This design was run with modified .lib files in place of the original ASAP7 PDK's. Gate delays, capacitances and power were changed (see the excerpt below), so these are not the results of the original ASAP7. The PDK's .lef, .gds and wire RC files are unchanged.

==> config.mk <==
export PLATFORM = asap7
export DESIGN_NAME = xadc_sample_filter
export DESIGN_NICKNAME = d
export VERILOG_FILES = /design/src/rtl/psm_pkg.sv /design/src/rtl/sample_watchdog.sv /design/src/rtl/xadc_sample_filter.sv
export SDC_FILE = /design/constraint.sdc
export NUM_CORES = 1
export LEC_CHECK = 0
export ABC_AREA = 1
export BC_NLDM_LIB_FILES = /design/modified/asap7sc7p5t_AO_RVT_FF_nldm_211120.lib /design/modified/asap7sc7p5t_INVBUF_RVT_FF_nldm_220122.lib /design/modified/asap7sc7p5t_OA_RVT_FF_nldm_211120.lib /design/modified/asap7sc7p5t_SIMPLE_RVT_FF_nldm_211120.lib /design/modified/asap7sc7p5t_SEQ_RVT_FF_nldm_220123.lib
export BUFFER_PORTS_ARGS = -buffer_cell BUFx3_ASAP7_75t_R
export CORE_ASPECT_RATIO = 1.2
export CORE_MARGIN = 1.2
export CORE_UTILIZATION = 45
export CORNER = BC
export DETAILED_ROUTE_END_ITERATION = 7
export GPL_ROUTABILITY_DRIVEN = 1
export SYNTH_ARGS = -nofsm -noshare
export SYNTH_HDL_FRONTEND = slang
export SYNTH_HIERARCHICAL = 1
export SYNTH_MINIMUM_KEEP_SIZE = 0
export SYNTH_SLANG_ARGS = --single-unit
==> constraint.sdc <==
# times in ps, capacitances in fF
create_clock -name clk -period 870 [get_ports clk]
set_clock_uncertainty 10 [all_clocks]
set_input_delay 43.5 -clock clk [delete_from_list [all_inputs] [get_ports clk]]
set_output_delay 43.5 -clock clk [all_outputs]
set_load 1 [all_outputs]
==> src/rtl/psm_pkg.sv <==
// rtl/psm_pkg.sv - constants and types shared by the XADC filter and the PSM controller
package psm_pkg;

    localparam int ADC_W   = 12;
    localparam int DRP_MSB = 15;
    localparam int DRP_LSB = 4;

    typedef enum logic {
        PRIME = 1'b0,
        RUN   = 1'b1
    } filt_state_t;

    localparam logic [ADC_W-1:0] DEFAULT_REF       = 12'd3700;
    localparam logic [ADC_W-1:0] DEFAULT_THRESHOLD = 12'd64;

endpackage

==> src/rtl/sample_watchdog.sv <==
// rtl/sample_watchdog.sv - saturating idle counter; expired while no kick for TIMEOUT_CYCLES clocks
module sample_watchdog #(
    parameter int TIMEOUT_CYCLES = 4096
) (
    input  logic clk,
    input  logic reset_in,
    input  logic kick,
    output logic expired,
    output logic expiring
);

    localparam int CNT_W = $clog2(TIMEOUT_CYCLES + 1);
    localparam logic [CNT_W-1:0] LIMIT      = CNT_W'(TIMEOUT_CYCLES);
    localparam logic [CNT_W-1:0] LIMIT_LESS = CNT_W'(TIMEOUT_CYCLES - 1);

    logic [CNT_W-1:0] r_count;

    always_ff @(posedge clk) begin
        if (reset_in) begin
            r_count <= '0;
        end else if (kick) begin
            r_count <= '0;
        end else if (r_count != LIMIT) begin
            r_count <= r_count + 1'b1;
        end
    end

    assign expired  = (r_count == LIMIT);
    // Lets the filter clear its state on the same edge that raises expired.
    assign expiring = !kick && (r_count == LIMIT_LESS);

endmodule

==> src/rtl/xadc_sample_filter.sv <==
// rtl/xadc_sample_filter.sv - boxcar average of XADC DRP samples with stale-ADC watchdog
// Optional spike clamp in RUN: define XADC_SAMPLE_FILTER_SPIKE_REJECT_EN.
module xadc_sample_filter
    import psm_pkg::*;
#(
    parameter int AVG_LOG2       = 3,
    parameter int TIMEOUT_CYCLES = 4096,
    parameter int SPIKE_LIMIT    = 64
) (
    input  logic              clk,
    input  logic              reset_in,
    input  logic              drdy_in,
    input  logic [15:0]       do_in,
    output logic [ADC_W-1:0]  filt_out,
    output logic              filt_valid,
    output logic              primed,
    output logic              stale,
    output logic [7:0]        spike_count
);

    localparam int WIN    = 1 << AVG_LOG2;
    localparam int SUM_W  = ADC_W + AVG_LOG2;
    localparam int FILL_W = AVG_LOG2 + 1;
    localparam logic [FILL_W-1:0] LAST_FILL = FILL_W'(WIN - 1);

    filt_state_t        r_state, w_state_next;
    logic [ADC_W-1:0]   r_buf [WIN];
    logic [ADC_W-1:0]   r_filt, w_filt_next;
    logic               r_valid, r_primed, w_primed_next;
    logic [SUM_W-1:0]   r_sum, w_sum_d, w_sum_next;
    logic [AVG_LOG2-1:0] r_ptr, w_ptr_d;
    logic [FILL_W-1:0]  r_fill, w_fill_d;
    logic [ADC_W-1:0]   w_raw, w_s, w_old, w_avg;
    logic               w_expired, w_expiring;
    logic               w_unused_bits;

    sample_watchdog #(.TIMEOUT_CYCLES(TIMEOUT_CYCLES)) u_watchdog (
        .clk      (clk),
        .reset_in (reset_in),
        .kick     (drdy_in),
        .expired  (w_expired),
        .expiring (w_expiring)
    );

    assign w_raw = do_in[DRP_MSB:DRP_LSB];
    assign w_unused_bits = ^{do_in[DRP_LSB-1:0], SPIKE_LIMIT[0]};

`ifdef XADC_SAMPLE_FILTER_SPIKE_REJECT_EN
    logic [ADC_W:0] w_hi_lim;
    logic           w_clamp_hi, w_clamp_lo;
    logic [7:0]     r_spike_count;

    // 13-bit compares so filt_out + SPIKE_LIMIT cannot wrap.
    assign w_hi_lim   = {1'b0, r_filt} + (ADC_W+1)'(SPIKE_LIMIT);
    assign w_clamp_hi = (r_state == RUN) && ({1'b0, w_raw} > w_hi_lim);
    assign w_clamp_lo = (r_state == RUN) &&
                        (({1'b0, w_raw} + (ADC_W+1)'(SPIKE_LIMIT)) < {1'b0, r_filt});
    assign w_s = w_clamp_hi ? w_hi_lim[ADC_W-1:0] :
                 w_clamp_lo ? (r_filt - ADC_W'(SPIKE_LIMIT)) : w_raw;

    always_ff @(posedge clk) begin
        if (reset_in) begin
            r_spike_count <= '0;
        end else if (drdy_in && (w_clamp_hi || w_clamp_lo) && (r_spike_count != 8'hFF)) begin
            r_spike_count <= r_spike_count + 8'd1;
        end
    end
    assign spike_count = r_spike_count;
`else
    assign w_s         = w_raw;
    assign spike_count = 8'd0;
`endif

    assign w_old      = (r_state == RUN) ? r_buf[r_ptr] : '0;
    assign w_sum_next = r_sum - {{AVG_LOG2{1'b0}}, w_old} + {{AVG_LOG2{1'b0}}, w_s};
    assign w_avg      = w_sum_next[SUM_W-1:AVG_LOG2];

    always_comb begin
        w_state_next  = r_state;
        w_filt_next   = r_filt;
        w_primed_next = r_primed;
        w_sum_d       = r_sum;
        w_ptr_d       = r_ptr;
        w_fill_d      = r_fill;
        if (drdy_in) begin
            w_sum_d = w_sum_next;
            w_ptr_d = r_ptr + 1'b1;
            if (r_state == PRIME) begin
                w_fill_d    = r_fill + 1'b1;
                w_filt_next = w_s;
                if (r_fill == LAST_FILL) begin
                    w_state_next  = RUN;
                    w_primed_next = 1'b1;
                    w_filt_next   = w_avg;
                end
            end else begin
                w_filt_next = w_avg;
            end
        end else if (w_expiring) begin
            w_state_next  = PRIME;
            w_primed_next = 1'b0;
            w_sum_d       = '0;
            w_ptr_d       = '0;
            w_fill_d      = '0;
        end
    end

    always_ff @(posedge clk) begin
        if (reset_in) begin
            r_state  <= PRIME;
            r_filt   <= '0;
            r_valid  <= 1'b0;
            r_primed <= 1'b0;
            r_sum    <= '0;
            r_ptr    <= '0;
            r_fill   <= '0;
        end else begin
            r_state  <= w_state_next;
            r_filt   <= w_filt_next;
            r_valid  <= drdy_in;
            r_primed <= w_primed_next;
            r_sum    <= w_sum_d;
            r_ptr    <= w_ptr_d;
            r_fill   <= w_fill_d;
        end
    end

    always_ff @(posedge clk) begin
        if (drdy_in && !reset_in) begin
            r_buf[r_ptr] <= w_s;
        end
    end

    assign filt_out   = r_filt;
    assign filt_valid = r_valid;
    assign primed     = r_primed;
    assign stale      = w_expired;

endmodule

==> asap7_excerpts/config.mk <==
# Some lines of asap7/config.mk
# A value set with ?= is a default, which the design's own settings replace.
export DONT_USE_CELLS          = *x1p*_ASAP7* *xp*_ASAP7*
export DONT_USE_CELLS          += SDF* ICG*
export IO_PLACER_H             ?= M4
export IO_PLACER_V             ?= M5
export PLACE_DENSITY ?= 0.60
export MIN_ROUTING_LAYER       ?= M2
export MIN_CLK_ROUTING_LAYER   ?= M4
export MAX_ROUTING_LAYER       ?= M7
==> asap7_excerpts/tech.lef <==
# Some lines of asap7/lef/asap7_tech_1x_201209.lef
LAYER M1
  TYPE ROUTING ;
  DIRECTION VERTICAL ;
  PITCH 0.036 ;
  WIDTH 0.018 ;
END M1
LAYER M2
  TYPE ROUTING ;
  DIRECTION HORIZONTAL ;
  WIDTH 0.018 ;
  PITCH 0.045 0.036 ;
END M2
LAYER M3
  TYPE ROUTING ;
  DIRECTION VERTICAL ;
  PITCH 0.036 ;
  WIDTH 0.018 ;
END M3
LAYER M4
  TYPE ROUTING ;
  DIRECTION HORIZONTAL ;
  PITCH 0.048 ;
  WIDTH 0.024 ;
END M4
LAYER M5
  TYPE ROUTING ;
  DIRECTION VERTICAL ;
  PITCH 0.048 ;
  WIDTH 0.024 ;
END M5
LAYER M6
  TYPE ROUTING ;
  DIRECTION HORIZONTAL ;
  PITCH 0.064 ;
  WIDTH 0.032 ;
END M6
LAYER M7
  TYPE ROUTING ;
  DIRECTION VERTICAL ;
  PITCH 0.064 ;
  WIDTH 0.032 ;
  TYPE ROUTING ;
  DIRECTION VERTICAL ;
END M7
# Some lines of asap7/lef/asap7sc7p5t_28_R_1x_220121a.lef
SITE asap7sc7p5t
  CLASS CORE ;
  SIZE 0.054 BY 0.270 ;
END asap7sc7p5t
==> asap7_excerpts/setRC.tcl <==
# Some lines of asap7/setRC.tcl
# Resistance in kohm and capacitance in fF, per um of wire. Final timing uses extracted values instead.
set_layer_rc -layer M2 -resistance 4.62311E-02 -capacitance 1.84542E-01
set_layer_rc -layer M3 -resistance 3.63251E-02 -capacitance 1.53955E-01
set_layer_rc -layer M4 -resistance 2.03083E-02 -capacitance 1.89434E-01
set_layer_rc -layer M5 -resistance 1.93005E-02 -capacitance 1.71593E-01
set_layer_rc -layer M6 -resistance 1.18619E-02 -capacitance 1.76146E-01
set_layer_rc -layer M7 -resistance 1.25311E-02 -capacitance 1.47030E-01
set_wire_rc -signal -resistance 3.23151E-02 -capacitance 1.73323E-01
set_wire_rc -clock -resistance 5.13971E-02 -capacitance 1.44549E-01
==> asap7_excerpts/modified/cells.lib <==
/* modified .lib: these are not the original PDK's values */
/* An excerpt, not the whole library; the values are the modified ones that the flow read. Cells:
   for some kinds of gate, the type with the most total area after synthesis of the first run. It
   also covers part of the worst setup path after synthesis of the first run. Delay tables are given
   for some arcs of that path, cut to the rows and columns near its slews and loads. Where several
   tables fit an arc's edges, the slowest sets its delay; tables that set no delay on this path are
   left out. Further tables are examples, with their first few index points only. All files have the
   units and conditions of the first. Everything else is left out. */
/* /design/modified/asap7sc7p5t_AO_RVT_FF_nldm_211120.lib (modified) */
library (asap7sc7p5t_AO_RVT_FF_nldm_211120) {
  delay_model : table_lookup;
  capacitive_load_unit (1,ff);
  leakage_power_unit : "1pW";
  time_unit : "1ps";
  voltage_unit : "1V";
  nom_voltage : 0.77;
  lu_table_template (delay_template_7x7_x1) {
    variable_1 : input_net_transition;
    variable_2 : total_output_net_capacitance;
  }
  power_lut_template (power_template_7x7_x1) {
    variable_1 : input_transition_time;
    variable_2 : total_output_net_capacitance;
  }
  cell (AO21x1_ASAP7_75t_R) {
    area : 0.08748;
    leakage_power () {
      value : 45.9285;
    }
    pin (Y) {
      direction : output;
      function : "(A1 * A2) + (B)";
      max_capacitance : 46.08;
      timing () {
        related_pin : "A1";
        timing_sense : positive_unate;
        timing_type : combinational;
        cell_fall (delay_template_7x7_x1) {
          index_1 ("5, 10, 20");
          index_2 ("0.72, 1.44, 2.88");
          values ( \
            "10.4077, 12.002, 14.7636", \
            "11.4972, 13.0906, 15.8557", \
            "13.5969, 15.2033, 17.9737" \
          );
        }
      }
      internal_power () {
        related_pin : "B";
        when : "(!A1 * !A2)";
        rise_power (power_template_7x7_x1) {
          index_1 ("5, 10");
          index_2 ("0.72, 1.44");
          values ( \
            "0.0747378, 0.0782538", \
            "0.0711492, 0.0740424" \
          );
        }
      }
    }
    pin (A1) {
      direction : input;
      capacitance : 0.874211;
    }
    pin (A2) {
      direction : input;
      capacitance : 0.894184;
    }
    pin (B) {
      direction : input;
      capacitance : 0.894593;
    }
  }
}
/* /design/modified/asap7sc7p5t_INVBUF_RVT_FF_nldm_220122.lib (modified) */
library (asap7sc7p5t_INVBUF_RVT_FF_nldm_211120) {
  lu_table_template (delay_template_7x7_x1) {
    variable_1 : input_net_transition;
    variable_2 : total_output_net_capacitance;
  }
  cell (BUFx2_ASAP7_75t_R) {
    area : 0.0729;
    leakage_power () {
      value : 65.2339;
    }
    pin (Y) {
      direction : output;
      function : "A";
      max_capacitance : 92.16;
      timing () {
        related_pin : "A";
        timing_sense : positive_unate;
        timing_type : combinational;
        cell_fall (delay_template_7x7_x1) {
          index_1 ("20, 40, 80");
          index_2 ("2.88, 5.76, 11.52");
          values ( \
            "18.9528, 22.4765, 28.8914", \
            "23.4949, 27.1387, 33.6378", \
            "29.8231, 33.5673, 40.2464" \
          );
        }
      }
    }
    pin (A) {
      direction : input;
      capacitance : 0.854022;
    }
  }
  cell (INVx1_ASAP7_75t_R) {
    area : 0.04374;
    leakage_power () {
      value : 22.5052;
    }
    pin (Y) {
      direction : output;
      function : "!A";
      max_capacitance : 46.08;
      timing () {
        related_pin : "A";
        timing_sense : negative_unate;
        timing_type : combinational;
        cell_fall (delay_template_7x7_x1) {
          index_1 ("10, 20, 40");
          index_2 ("1.44, 2.88");
          values ( \
            "8.41291, 12.0519", \
            "10.7698, 15.2204", \
            "13.7977, 19.816" \
          );
        }
      }
    }
    pin (A) {
      direction : input;
      capacitance : 0.998225;
    }
  }
}
/* /design/modified/asap7sc7p5t_OA_RVT_FF_nldm_211120.lib (modified) */
library (asap7sc7p5t_OA_RVT_FF_nldm_211120) {
  lu_table_template (delay_template_7x7_x1) {
    variable_1 : input_net_transition;
    variable_2 : total_output_net_capacitance;
  }
  cell (OA211x2_ASAP7_75t_R) {
    area : 0.11664;
    pin (Y) {
      direction : output;
      function : "(A1 * B * C) + (A2 * B * C)";
      max_capacitance : 92.16;
      timing () {
        related_pin : "A1";
        timing_sense : positive_unate;
        timing_type : combinational;
        cell_rise (delay_template_7x7_x1) {
          index_1 ("10, 20");
          index_2 ("1.44, 2.88");
          values ( \
            "18.2853, 20.7394", \
            "20.6906, 23.2044" \
          );
        }
      }
    }
    pin (A1) {
      direction : input;
      capacitance : 0.763044;
    }
    pin (A2) {
      direction : input;
      capacitance : 0.804291;
    }
    pin (B) {
      direction : input;
      capacitance : 0.616194;
    }
    pin (C) {
      direction : input;
      capacitance : 0.630638;
    }
  }
  cell (OAI21x1_ASAP7_75t_R) {
    area : 0.11664;
    leakage_power () {
      value : 73.2597;
    }
    pin (Y) {
      direction : output;
      function : "(!A1 * !A2) + (!B)";
      max_capacitance : 46.08;
    }
    pin (A1) {
      direction : input;
      capacitance : 1.74729;
    }
    pin (A2) {
      direction : input;
      capacitance : 1.52128;
    }
    pin (B) {
      direction : input;
      capacitance : 1.94423;
    }
  }
}
/* /design/modified/asap7sc7p5t_SIMPLE_RVT_FF_nldm_211120.lib (modified) */
library (asap7sc7p5t_SIMPLE_RVT_FF_nldm_250407) {
  lu_table_template (delay_template_7x7) {
    variable_1 : input_net_transition;
    variable_2 : total_output_net_capacitance;
  }
  power_lut_template (power_template_7x7) {
    variable_1 : input_transition_time;
    variable_2 : total_output_net_capacitance;
  }
  cell (AND2x2_ASAP7_75t_R) {
    area : 0.08748;
    cell_leakage_power : 67.6282;
    leakage_power () {
      value : 67.6282;
    }
    pin (Y) {
      direction : output;
      function : "(A * B)";
      max_capacitance : 92.16;
    }
    pin (A) {
      direction : input;
      capacitance : 0.706909;
    }
    pin (B) {
      direction : input;
      capacitance : 0.721264;
    }
  }
  cell (AND4x1_ASAP7_75t_R) {
    area : 0.10206;
    pin (Y) {
      direction : output;
      function : "(A * B * C * D)";
      max_capacitance : 46.08;
      timing () {
        related_pin : "A";
        timing_sense : positive_unate;
        timing_type : combinational;
        cell_rise (delay_template_7x7) {
          index_1 ("5, 10, 20");
          index_2 ("2.88, 5.76");
          values ( \
            "17.1283, 22.5023", \
            "17.8606, 23.2371", \
            "19.5012, 24.883" \
          );
        }
      }
    }
    pin (A) {
      direction : input;
      capacitance : 0.821987;
    }
    pin (B) {
      direction : input;
      capacitance : 0.767324;
    }
    pin (C) {
      direction : input;
      capacitance : 0.765139;
    }
    pin (D) {
      direction : input;
      capacitance : 0.78757;
    }
  }
  cell (FAx1_ASAP7_75t_R) {
    area : 0.20412;
    cell_leakage_power : 103.255;
    leakage_power () {
      value : 103.255;
    }
    pin (CON) {
      direction : output;
      function : "(!A * !B) + (!A * !CI) + (!B * !CI)";
      max_capacitance : 46.08;
      timing () {
        related_pin : "CI";
        timing_sense : negative_unate;
        timing_type : combinational;
        when : "(!A * B)";
        cell_rise (delay_template_7x7) {
          index_1 ("40, 80, 160");
          index_2 ("0.72, 1.44");
          values ( \
            "18.4301, 22.2141", \
            "23.8793, 28.8418", \
            "31.6246, 37.9512" \
          );
        }
      }
    }
    pin (SN) {
      direction : output;
      function : "(A * B * !CI) + (A * !B * CI) + (!A * B * CI) + (!A * !B * !CI)";
      max_capacitance : 46.08;
    }
    pin (A) {
      direction : input;
      capacitance : 2.4315;
    }
    pin (B) {
      direction : input;
      capacitance : 2.66796;
    }
    pin (CI) {
      direction : input;
      capacitance : 1.96504;
    }
  }
  cell (NAND2x1_ASAP7_75t_R) {
    area : 0.08748;
    cell_leakage_power : 65.7205;
    leakage_power () {
      value : 65.7205;
    }
    pin (Y) {
      direction : output;
      function : "(!A) + (!B)";
      max_capacitance : 46.08;
      timing () {
        related_pin : "A";
        timing_sense : negative_unate;
        timing_type : combinational;
        cell_rise (delay_template_7x7) {
          index_1 ("5, 10, 20");
          index_2 ("0.72, 1.44");
          values ( \
            "8.37534, 10.5378", \
            "10.1455, 12.3209", \
            "13.2778, 15.8662" \
          );
        }
      }
    }
    pin (A) {
      direction : input;
      capacitance : 1.46741;
    }
    pin (B) {
      direction : input;
      capacitance : 1.46955;
    }
  }
  cell (NOR2x1_ASAP7_75t_R) {
    area : 0.08748;
    cell_leakage_power : 20.1841;
    leakage_power () {
      value : 20.1841;
    }
    pin (Y) {
      direction : output;
      function : "(!A * !B)";
      max_capacitance : 46.08;
      timing () {
        related_pin : "B";
        timing_sense : negative_unate;
        timing_type : combinational;
        cell_rise (delay_template_7x7) {
          index_1 ("5, 10, 20");
          index_2 ("0.72, 1.44");
          values ( \
            "3.88248, 5.158", \
            "4.77799, 6.12956", \
            "5.92719, 7.73663" \
          );
        }
      }
      internal_power () {
        related_pin : "B";
        rise_power (power_template_7x7) {
          index_1 ("5, 10");
          index_2 ("0.72, 1.44");
          values ( \
            "0.343838, 0.351785", \
            "0.335004, 0.341593" \
          );
        }
      }
    }
    pin (A) {
      direction : input;
      capacitance : 1.18749;
    }
    pin (B) {
      direction : input;
      capacitance : 1.20357;
    }
  }
  cell (OR2x2_ASAP7_75t_R) {
    area : 0.08748;
    cell_leakage_power : 55.5355;
    leakage_power () {
      value : 55.5355;
    }
    pin (Y) {
      direction : output;
      function : "(A) + (B)";
      max_capacitance : 92.16;
      timing () {
        related_pin : "A";
        timing_sense : positive_unate;
        timing_type : combinational;
        cell_fall (delay_template_7x7) {
          index_1 ("10, 20, 40");
          index_2 ("1.44, 2.88, 5.76");
          values ( \
            "11.0398, 12.5619, 15.1044", \
            "12.4254, 13.9482, 16.4878", \
            "14.5582, 16.1317, 18.7406" \
          );
        }
      }
    }
    pin (A) {
      direction : input;
      capacitance : 0.86692;
    }
    pin (B) {
      direction : input;
      capacitance : 0.863783;
    }
  }
  cell (TIELOx1_ASAP7_75t_R) {
    area : 0.04374;
    cell_leakage_power : 0.857512;
    leakage_power () {
      value : 0.857512;
    }
    pin (L) {
      direction : output;
      function : "0";
    }
  }
  cell (XOR2x2_ASAP7_75t_R) {
    area : 0.16038;
    cell_leakage_power : 138.794;
    leakage_power () {
      value : 138.794;
    }
    pin (Y) {
      direction : output;
      function : "(A * !B) + (!A * B)";
      max_capacitance : 92.16;
      timing () {
        related_pin : "A";
        timing_sense : positive_unate;
        timing_type : combinational;
        when : "!B";
        cell_fall (delay_template_7x7) {
          index_1 ("5, 10");
          index_2 ("1.44, 2.88");
          values ( \
            "10.4994, 11.9429", \
            "11.3594, 12.8016" \
          );
        }
      }
    }
    pin (A) {
      direction : input;
      capacitance : 1.15516;
    }
    pin (B) {
      direction : input;
      capacitance : 1.25482;
    }
  }
}
/* /design/modified/asap7sc7p5t_SEQ_RVT_FF_nldm_220123.lib (modified) */
library (asap7sc7p5t_SEQ_RVT_FF_nldm_220123) {
  lu_table_template (delay_template_7x7) {
    variable_1 : input_net_transition;
    variable_2 : total_output_net_capacitance;
  }
  power_lut_template (passive_power_template_7x1) {
    variable_1 : input_transition_time;
  }
  cell (DFFHQNx1_ASAP7_75t_R) {
    area : 0.2916;
    leakage_power () {
      value : 82.8839;
    }
    pin (QN) {
      direction : output;
      function : "IQN";
      max_capacitance : 46.08;
      timing () {
        related_pin : "CLK";
        timing_sense : non_unate;
        timing_type : rising_edge;
        cell_rise (delay_template_7x7) {
          index_1 ("5, 10, 20");
          index_2 ("2.88, 5.76, 11.52");
          values ( \
            "45.9355, 55.7815, 73.0164", \
            "47.598, 57.466, 74.7152", \
            "50.4044, 60.2519, 77.4855" \
          );
        }
      }
    }
    pin (CLK) {
      direction : input;
      capacitance : 0.673393;
      internal_power () {
        when : "(!D * !QN)";
        fall_power (passive_power_template_7x1) {
          index_1 ("5, 10");
          values ( \
            "0.795632, 0.78921" \
          );
        }
      }
    }
    pin (D) {
      direction : input;
      capacitance : 0.801542;
    }
    ff (IQN,IQNN) {
      clocked_on : "CLK";
      next_state : "!D";
    }
  }
}
# results with the modified .lib
# Cells and area after synthesis of the first run, for the excerpt's cell types
# synth_cells_by_type
lib_cell	n	area_um2
DFFHQNx1	149	43.448
AO21x1	200	17.496
NOR2x1	143	12.510
BUFx2	64	4.666
OAI21x1	28	3.266
INVx1	73	3.193
AND2x2	33	2.887
XOR2x2	17	2.726
NAND2x1	31	2.712
FAx1	12	2.449
OR2x2	9	0.787
OA211x2	2	0.233
AND4x1	2	0.204
TIELOx1	1	0.044
other types (24)	149	18.094
all cells	913	114.715

# Cell delays on the worst setup path before layout of the first run
# No wires, ideal clock.
# synth_path_start
path_kind	register to register
launch_clock_arrival_ps	0.0
# synth_arcs
lib_cell	arc	edge_in_out	in_slew_ps	output_load_fF	arc_delay_ps
DFFHQNx1	CLK to QN	rise to rise	0.0	7.17	58.3
INVx2	A to Y	rise to fall	53.9	7.73	24.9
BUFx2	A to Y	fall to fall	31.8	8.95	28.8
AO21x1	B to Y	fall to fall	23.6	0.89	14.1
AO21x1	B to Y	fall to fall	6.1	0.86	11.4
AO21x1	A1 to Y	fall to fall	6.0	0.86	10.9
AO21x1	A1 to Y	fall to fall	6.0	1.97	13.2
FAx1	CI to SN	fall to fall	9.7	4.46	59.6
FAx1	CI to CON	fall to rise	53.3	1.00	21.9
INVx1	A to Y	rise to fall	30.4	2.29	15.5
OR2x2	A to Y	fall to fall	19.1	2.26	13.2
AOI21x1	A2 to Y	fall to rise	6.3	3.35	10.7
AND4x1	A to Y	rise to rise	18.0	3.69	20.7
OA211x2	A1 to Y	rise to rise	17.7	1.20	19.7
NOR2x1	B to Y	rise to fall	8.4	1.16	5.1
XOR2x2	A to Y	fall to fall	8.0	2.55	12.1
AO21x1	A1 to Y	fall to fall	6.3	0.89	11.1
OA21x2	B to Y	fall to fall	6.3	1.20	11.0
NOR2x1	B to Y	fall to rise	6.9	0.80	4.4
# synth_capture
arrival_time_ps	366.6
required_time_ps	843.6
path_slack_ps	477.0

# results with the modified .lib
==> results of run 1 <==
[cell type report]
class | count | area (sq um) | share of cell area [%]
sequential | 149 | 43.46 | 34.65
inverter | 77 | 3.485 | 2.778
clock buffer | 23 | 5.424 | 4.324
clock inverter | 9 | 1.327 | 1.058
timing repair buffer | 67 | 5.351 | 4.265
tie | 8 | 0.3499 | 0.2789
tap | 128 | 3.732 | 2.975
multi-input combinational | 617 | 62.31 | 49.67
[layout by cell type, fill, tap and decap left out, types with 2 or more instances in the layout]
master | synthesis | layout
XNOR2x2 | 6 | 6
TIELOx1 | 1 | 8
NOR3x1 | 8 | 8
AO22x1 | 3 | 3
FAx1 | 12 | 12
INVx5 | 0 | 4
AO32x1 | 7 | 7
INVx1 | 73 | 73
NOR2x1 | 143 | 143
INVx6 | 1 | 2
MAJx2 | 2 | 2
XOR2x2 | 17 | 17
NAND2x1 | 31 | 31
AO21x1 | 200 | 200
AND2x4 | 5 | 5
OA21x2 | 23 | 23
INVx2 | 3 | 3
OAI21x1 | 28 | 28
OR2x2 | 9 | 9
XOR2x1 | 2 | 2
DFFHQNx1 | 149 | 148
OAI22x1 | 8 | 8
AOI21x1 | 42 | 42
NOR2x2 | 7 | 7
AND4x1 | 2 | 2
AND3x1 | 21 | 21
BUFx10 | 0 | 16
BUFx2 | 64 | 36
BUFx24 | 0 | 4
BUFx3 | 1 | 32
OA211x2 | 2 | 2
AND2x2 | 33 | 33
CKINVDCx5p33 | 0 | 2
[critical path: stages, from the launching register on]
cell	delay, ps
DFFHQNx2	44
BUFx3	56
INVx6	58
AO21x1	22
AO21x1	11
AO21x1	14
FAx1	62
FAx1	25
INVx1	17
OR2x2	14
AOI21x1	11
AND4x1	22
OA211x2	21
NOR2x1	5
XOR2x2	12
AO21x1	12
OA21x2	12
NOR2x1	5
[cells by family after synthesis]
family / Yosys count / share of synthesized area [%]
AO/OA/AOI/OAI: 314 / 26.82
AND/OR/NAND/NOR: 264 / 21.62
flip-flops: 149 / 37.87
buffers and inverters: 146 / 7.766
XOR/XNOR: 25 / 3.521
adder cells (fa/ha/maj): 14 / 2.364
other: 1 / 0.03813
[final timing paths]
check                         from                     to
max                       register            filt_out[7]
max reg2reg               register            filt_out[7]
min                      do_in[13]            filt_out[9]
min reg2reg  u_watchdog/r_count[5]  u_watchdog/r_count[5]
[power by group through the flow]
stage	Clock (W)	Combinational (W)	Sequential, W
finish	0.000334	0.000309	0.000395
global route	0.000346	0.000324	0.000398
CTS	0.000338	0.000310	0.000396
detailed placement	0	0.000306	0.000405
global placement	0	0.000305	0.000405
floorplan	0	0.000286	0.000403
[per-stage QoR]
| stage | instances | hold WS [ps] |
|---|---|---|
| after global routing | 1078 | 1.120 |
| after global placement | 1011 | 30.64 |
| after detailed placement | 1011 | 30.72 |
| after floorplan | 920 | 29.64 |
| final | 1078 | 2.465 |
| after CTS | 1077 | 0.4272 |
[per-layer routing]
layer  vias up  wire length (microns)  GRT usage [%]  share of wire [%]
M5           0                     48          2.066                2.2
M3         202                   1044          15.86                 49
M7           -                      0              0                  0
M1        3000                      -              -                  -
M2        3967                    941          18.90                 44
M4          34                    100          1.663                4.7
M6           0                      0              0                  0
[timing repair]
item / 4_1_cts / 5_1_grt
gates resized for setup: 0 / 0
endpoints found under the hold margin: 110 / 1
hold buffers: 34 / 1
[flip-flops by register name (all words and copies together) (netlist names), named ones only]
register and flops:
r_state 1, u_watchdog/r_count 13, r_ptr 3, primed 1, r_fill 4, r_buf 96
r_sum 15, filt_valid 1, filt_out 12
==> results.toml, run 1 <==
[floorplanning]
fp.dieH_microns = 19.89
pin_count = 42
core-area_sq_um = 251.0
fp.dieW_microns = 16.98
fp-row-count = 64
start_util_pct = 45.70
dieArea_sq_um = 337.6

[clock_network]
cts_tree = "done"
clk_latency_ps = 70
cts_max_level = 4
root_buffer = "BUFx4"
cts.sinks = 149
numCtsBuffers = 17
postCtsSetupBuffers = 0
clkTransAtPathRegs_ps = 14
clock_path_buffers = 2

[yosys]
synth_ff_type = "DFFHQNx1"
synth_top_area_share_pct = 37.87
avgSynthCellArea_sq_um = 0.1256
ys_warn_count = 33
syn_area_sq_um = 114.7
synth_common_cells = "AO21x1 (200), DFFHQNx1 (149), NOR2x1 (143)"
netlist_top_cells_area = "DFFHQNx1 (38%), AO21x1 (15%), NOR2x1 (11%)"
syn_inst = 913
ys_seq_elements = 149
synth_top_cell_by_area = "DFFHQNx1"
synth.most_common_cell = "AO21x1"
yosysUniqueCellTypes = 38
ys_seq_area_share_pct = 37.87
async_flop_share_pct = 0

[setup_path]
path_class = "reg2reg"
ff2ff_setup_slack_ps = 402
worstPathMaxFanout = 52
arrival_ps = 518
r2r.worst_path.cells = 17
end_kind = "register"
worstPathRequired_ps = 920
start_kind = "register"

[sta]
slew_headroom_pct = 21.31
layout_setup_ws_ps = 402.4
fin_crit_ps = 467.6
fin_crit_sh_pct = 53.75
finalSetupTns_ps = 0
tightest_slew_ps = 251.8
maxSlewViolCount = 0
rsz0062_at_grt = "false"
max_freq_mhz = 2139
setup_viol = 0
hold_viol = 0

[power_and_ir_drop]
leakage_nw = 48.34
p_switching_w = 0.0003832
seq_power_share_pct = 38.1
p_int_w = 0.0006556
switching_share_pct = 36.89
max-vdd-ir-drop_v = 0.002542
p_per_area_mw_per_mm2 = 8281
power_frac_clock_pct = 32.2
p_comb_share_pct = 29.8
finalPower_w = 0.001039

[hold_path]
hold_path_depth = 5
min_path_type = "in2reg"

[run]
cap_violations = 0

[routing]
wl_per_cell_microns = 1.980
route.detailed.drc = 0
via_count = 7203
routed_wirelength_microns = 2134
dr.pass1.iters = 4
detail-route-antenna-nets = 0
first_iter_violations = 110
avgViaCountPerCell = 6.682

[place]
port_buffers = 29
dp_slack_ps = 401.8
gp_congestion = 0.5435
hpwlAfterDp_microns = 1339
place_area_sq_um = 116.1

[global_routing]
overflow = 0
grt_usage_pct = 7.931
grt_pass1_wl_microns = 3363
grt_max_degree = 53
grt_pass1_vias = 6664

[finish]
syn_to_final_growth_pct = 9.354
nets = 968
final_util_pct = 49.98
fin_area_sq_um = 125.4
nFillCells = 1336
drive_gt1_share_pct = 22.32
antennaDiodeCount = 0

[outcome]
status = "completed"
(Power assumes the default switching activity.)
==> inputs of run 2 (changes only) <==
--- a/config.mk
+++ b/config.mk
@@ -5,7 +5,7 @@
 export SDC_FILE = /design/constraint.sdc
 export NUM_CORES = 1
 export LEC_CHECK = 0
-export ABC_AREA = 1
+export ABC_AREA = 0
 export BC_NLDM_LIB_FILES = /design/modified/asap7sc7p5t_AO_RVT_FF_nldm_211120.lib /design/modified/asap7sc7p5t_INVBUF_RVT_FF_nldm_220122.lib /design/modified/asap7sc7p5t_OA_RVT_FF_nldm_211120.lib /design/modified/asap7sc7p5t_SIMPLE_RVT_FF_nldm_211120.lib /design/modified/asap7sc7p5t_SEQ_RVT_FF_nldm_220123.lib
 export BUFFER_PORTS_ARGS = -buffer_cell BUFx3_ASAP7_75t_R
 export CORE_ASPECT_RATIO = 1.2
@@ -14,6 +14,7 @@
 export CORNER = BC
 export DETAILED_ROUTE_END_ITERATION = 7
 export GPL_ROUTABILITY_DRIVEN = 1
+export PLACE_DENSITY = 0.66
 export SYNTH_ARGS = -nofsm -noshare
 export SYNTH_HDL_FRONTEND = slang
 export SYNTH_HIERARCHICAL = 1
==> constraint.sdc (replaced) <==
# times in ps, capacitances in fF
create_clock -name clk -period 430 [get_ports clk]
set_clock_uncertainty 10 [all_clocks]
set_input_delay 21.5 -clock clk [delete_from_list [all_inputs] [get_ports clk]]
set_output_delay 21.5 -clock clk [all_outputs]
set_load 1 [all_outputs]
# results with the modified .lib
==> run 2 against run 1 <==
  * Die area shrank 0.95%
  * Total power grew 100%
  * Count of clock-buffer cells in the layout grew 3
  * Design area shrank 0.34%
  * Critical path depth is the same
  * Synthesized cell count shrank 3.1%
  * Register-to-register slack lost 380 ps
  * Area after synthesis shrank 1.1%
  * Final cell count shrank 0.19%
  * Via count grew 6.3%
  * Global-route usage grew 0.45 points
  * Maximum frequency grew 13%
  * Largest cell class unchanged
==> results.toml, run 2 <==
[setup_path]
worstPathRequired_ps = 473
arrival_ps = 456
start_kind = "register"
end_kind = "register"
worstPathMaxFanout = 16
path_class = "reg2reg"

[routing]
routed_wirelength_microns = 2234
first_iter_violations = 127
avgViaCountPerCell = 7.118
via_count = 7659
wl_m2_microns = 870
dr.pass1.iters = 4
wl_per_cell_microns = 2.076
m3_length_microns = 1184
route.detailed.drc = 0
m4WireLength_microns = 142
detail-route-antenna-nets = 0

[sta]
fin_crit_ps = 412.5
maxSlewViolCount = 0
setup_viol = 0
fin_crit_sh_pct = 95.94
rsz0062_at_grt = "false"
tightest_slew_ps = 158.1
slew_headroom_pct = 50.59
max_freq_mhz = 2424
hold_viol = 0
finalSetupTns_ps = 0

[clock_network]
ctsResizeCount = 0
clock_path_buffers = 2
cts_max_level = 4
clkTransAtPathRegs_ps = 14
cts_tree = "done"
clk_latency_ps = 70
root_buffer = "BUFx4"
postCtsSetupBuffers = 0
cts.sinks = 149
numCtsBuffers = 17

[floorplanning]
fp.dieH_microns = 19.79
dieArea_sq_um = 334.4
pin_count = 42
core-area_sq_um = 245.3
fp.dieW_microns = 16.90
start_util_pct = 46.26
fp-row-count = 63

[finish]
register_area_sq_um = 43.45
largest_register_ffs = 96
drive_gt1_share_pct = 38.32
reg_top3 = "r_buf: 96 flops, r_sum: 15 flops, u_watchdog/r_count: 13 flops"
syn_to_final_growth_pct = 10.19
nets = 969
final_common_cell = "DFFHQNx1"
nFillCells = 1252
final_util_pct = 50.98
antennaDiodeCount = 0
mostFrequentLayoutCells = "DFFHQNx1 (149), AO21x1 (107), NAND2x1 (76), NOR2x1 (66), BUFx2 (61)"
regMostFlops = "r_buf"
multiInputGateArea_sq_um = 61.64

[global_routing]
grt_pass1_vias = 7025
grt_max_degree = 28
overflow = 0
grt_pass1_wl_microns = 3541
grt_usage_pct = 8.381

[yosys]
synth_common_cells = "DFFHQNx1 (149), AO21x1 (107), NAND2x1 (76)"
avgSynthCellArea_sq_um = 0.1282
synth_top_area_share_pct = 38.29
ys_warn_count = 33
async_flop_share_pct = 0
synth_top_cell_by_area = "DFFHQNx1"
yosysUniqueCellTypes = 40
synth.most_common_cell = "DFFHQNx1"
syn_area_sq_um = 113.5
netlist_top_cells_area = "DFFHQNx1 (38%), AO21x1 (8.2%), NAND2x1 (5.9%)"
ys_seq_elements = 149
ys_seq_area_share_pct = 38.29
synth_ff_type = "DFFHQNx1"
syn_inst = 885

[place]
gp_congestion = 0.5501
port_buffers = 29
hpwlAfterDp_microns = 1413

[run]
cap_violations = 0

[power_and_ir_drop]
leakage_nw = 54.09
finalPower_w = 0.002090
max-vdd-ir-drop_v = 0.006650
p_per_area_mw_per_mm2 = 16720

[hold_path]
min_path_type = "in2reg"

[outcome]
status = "completed"
[run 2: changes by cell type after synthesis, moves of 31 or more]
cell	delta
AO21x1	-93
NOR2x1	-77
NAND2x1	+45
OA21x2	+37
OR3x1	+37
AOI21x1	-33
OA211x2	+31
[run 2: path summary, 6_finish.rpt]
check | cells after the start | slack, ps | endpoint | start
worst max-delay path | 17 | 17 | r_sum[14] | register
worst min-delay path | 5 | 3 | r_buf[3][10] | do_in[14]
worst max register to register | 17 | 17 | r_sum[14] | register
worst min register to register | 1 | 30 | r_sum[6] | r_sum[6]
[run 2: stage by stage]
stage | std cells | area [sq um] | hold slack [ps] | setup WS [ps]
floorplan | 892 | 113.8 | 16.85 | 5.645
global placement | 987 | 115.6 | 29.58 | 26.90
detailed placement | 987 | 115.6 | 29.96 | 25.63
CTS | 1076 | 125.0 | 0.2622 | 19.08
global route | 1076 | 125.0 | 0.9093 | 3.703
finish | 1076 | 125.0 | 2.845 | 17.47
[run 2: per-layer routing]
metal,track usage [%],vias up,part of all wire (%)
M7,0,-,0
M6,0,0,0
M5,1.903,0,1.7
M4,1.868,41,6.4
M3,18.34,325,53
M2,18.33,4270,39
M1,-,3023,-
[run 2: area by class of cell]
class | instances | share of cell area [%]
Clock buffer | 26 | 3.848
Clock inverter | 5 | 0.3382
Inverter | 57 | 2.052
Multi-Input combinational cell | 604 | 49.31
Sequential cell | 149 | 34.75
Tap cell | 126 | 2.939
Tie cell | 8 | 0.2799
Timing Repair Buffer | 101 | 6.484
[run 2: cell families after synthesis]
group	after synthesis	synth area share [%]
buffers and inverters	131	7.337
adder cells (fa/ha/maj)	22	3.315
XOR/XNOR	33	4.690
AND/OR/NAND/NOR	306	23.89
AO/OA/AOI/OAI	243	22.44
flip-flops	149	38.29
other	1	0.03855
[run 2: where the power goes]
group / internal, W / switching, W
logic: 0.000319 / 0.000388
registers: 0.000725 / 0.0000807
clock network: 0.000311 / 0.000266
[run 2: worst max-delay path, cell delays in order, from the launching register on]
cell	delay, ps
DFFHQNx1	59
INVx2	15
BUFx3	26
AO21x1	15
OR2x2	9
OA211x2	22
OR3x1	17
FAx1	69
OR2x2	22
NAND2x1	12
AOI221x1	13
AO211x2	16
OA211x2	24
AOI221x1	14
OR4x1	10
OA21x2	14
XNOR2x2	16
OAI22x1	9
[run 2: timing repair]
action / in CTS / in global routing
setup endpoints to repair: 0 / 0
hold buffers: 58 / 0
endpoints found under the hold margin: 138 / 0
==> inputs of run 3 (changes only) <==
--- a/config.mk
+++ b/config.mk
@@ -15,6 +15,7 @@
 export DETAILED_ROUTE_END_ITERATION = 7
 export GPL_ROUTABILITY_DRIVEN = 1
 export PLACE_DENSITY = 0.66
+export REMOVE_ABC_BUFFERS = 1
 export SYNTH_ARGS = -nofsm -noshare
 export SYNTH_HDL_FRONTEND = slang
 export SYNTH_HIERARCHICAL = 1
# results with the modified .lib
==> run 3 against run 2 <==
  * Register-to-register slack worse by 12 ps
  * First-iteration DRC count is 38% higher
  * Sequential power hardly changed
  * Count of clock-buffer cells in the layout is 2 lower
  * Critical path depth is 1 higher
  * Largest cell class unchanged
==> results.toml, run 3 (same netlist as run 2, synthesis figures left out) <==
[outcome]
status = "completed"

[finish]
mostFrequentLayoutCells = "DFFHQNx1 (149), AO21x1 (107), NAND2x1 (76), NOR2x1 (66), BUFx2 (64)"
reg_top3 = "r_buf: 96 flops, r_sum: 15 flops, u_watchdog/r_count: 13 flops"
antennaDiodeCount = 0
regMostFlops = "r_buf"
nets = 979
finalNonFillerCells = 1087
syn_to_final_growth_pct = 11.22
final_common_cell = "DFFHQNx1"
fin_area_sq_um = 126.2
largest_register_ffs = 96
drive_gt1_share_pct = 39.02

[sta]
rsz0062_at_grt = "false"
whs_ps = 2.022
max_freq_mhz = 2354
setup_viol = 0
layout_setup_ws_ps = 5.121
tightest_slew_ps = 154.3
slew_headroom_pct = 51.80
hold_viol = 0
maxSlewViolCount = 0
fin_crit_sh_pct = 98.81
fin_crit_ps = 424.9

[setup_path]
worstPathMaxFanout = 21
end_kind = "register"
start_kind = "register"
r2r-end = "r_sum[14]"
path_class = "reg2reg"
worstPathRequired_ps = 472
cp-endpoint = "r_sum[14]"
r2r.worst_path.cells = 18
ff2ff_setup_slack_ps = 5
arrival_ps = 467

[routing]
avgViaCountPerCell = 6.938
first_iter_violations = 175
dr.pass1.iters = 4
via_count = 7542
detail-route-antenna-nets = 0
wl_per_cell_microns = 2.071
routed_wirelength_microns = 2251
route.detailed.drc = 0

[global_routing]
overflow = 0
grt_max_degree = 25
grt_pass1_vias = 6861
grt_pass1_wl_microns = 3494
grt_usage_pct = 8.312

[floorplanning]
dieArea_sq_um = 334.4
pin_count = 42
fp.dieH_microns = 19.79
fp.dieW_microns = 16.90
start_util_pct = 46.26
core-area_sq_um = 245.3
fp-row-count = 63

[power_and_ir_drop]
switching_share_pct = 35.19
p_int_w = 0.001385
seq_power_share_pct = 37.8
p_comb_share_pct = 33.5
max-vdd-ir-drop_v = 0.005533
p_per_area_mw_per_mm2 = 16930
leakage_nw = 54.94
power_frac_clock_pct = 28.8
p_switching_w = 0.0007520

[clock_network]
clkTransAtPathRegs_ps = 14
cts.sinks = 149
root_buffer = "BUFx4"
numCtsBuffers = 17
clk_latency_ps = 70
clock_path_buffers = 2
cts_max_level = 4
cts_tree = "done"

[place]
gp_congestion = 0.5646
port_buffers = 29
dp_slack_ps = 7.787
hpwlAfterDp_microns = 1408
place_area_sq_um = 115.6
dp.cells = 988

[run]
cap_violations = 0

[hold_path]
min_path_type = "in2reg"
==> run 3: cell count changes in the layout (fill, tap and decap cells not counted), sizes merged <==
cell  previous run  this run
BUF            127       135
INV             62        65
==> run 3: repair_timing <==
action	CTS	global route
gates cloned	0	0
setup buffers	1	3
hold buffers	63	0
endpoints found under the setup margin	1	2
pin swaps	1	1
gates resized for setup	0	0
hold endpoints to repair	137	0
==> run 3: area by class of cell <==
cell class / count / area [sq um]
repair buffers: 111 / 8.850
clock buffers: 24 / 4.986
fillers: 1300 / 119.1
clock inverters: 8 / 0.6707
multi-input cells: 604 / 61.64
tie cells: 8 / 0.3499
flip-flops and latches: 149 / 43.45
inverters: 57 / 2.566
well taps: 126 / 3.674
==> run 3: layer usage <==
layer	global-route usage, %	up-vias	routed length (microns)
M7	0	-	0
M6	0	0	0
M5	2.170	0	54
M4	2.279	45	148
M3	17.20	266	1132
M2	18.69	4185	916
M1	-	3046	-
==> run 3: worst max-delay path: stages, from the launching register on <==
cell and delay [ps]:
DFFHQNx1 56, BUFx6f 24, BUFx3 29, AND2x2 14
AO21x1 11, OR2x2 10, OA211x2 21, OR3x1 15
FAx1 48, INVx1 17, MAJx2 20, AOI221x1 14
AO211x2 16, OA211x2 24, AOI221x1 14, OR4x1 10
OA21x2 14, XNOR2x2 16, OAI22x1 9
==> run 3: worst min-delay path by stage <==
stage	startpoint	endpoint	cells past startpoint
floorplan	reset_in	register	1
global placement	r_sum[2]	r_sum[2]	1
detailed placement	r_sum[10]	r_sum[10]	1
CTS	do_in[7]	r_buf[3][3]	5
global route	do_in[7]	r_buf[3][3]	5
finish	do_in[7]	r_buf[3][3]	5
==> run 3: power by group through the flow <==
stage	logic (W)	clock network [W]	registers, W
6_report	0.000715	0.000615	0.000807
5_1_grt	0.000745	0.000634	0.000812
4_1_cts	0.000706	0.000620	0.000808
3_5_place_dp	0.000680	0	0.000826
3_3_place_gp	0.000676	0	0.000826
2_1_floorplan	0.000608	0	0.000824
==> run 3: through the flow <==
step / utilization [%] / TNS, ps / total power [W]
2_1_floorplan: - / -5021 / 0.001432
3_3_place_gp: 47.13 / 0 / 0.001503
3_5_place_dp: 47.13 / 0 / 0.001506
4_1_cts: 51.35 / 0 / 0.002134
5_1_grt: 51.45 / 0 / 0.002191
6_report: 51.45 / 0 / 0.002137
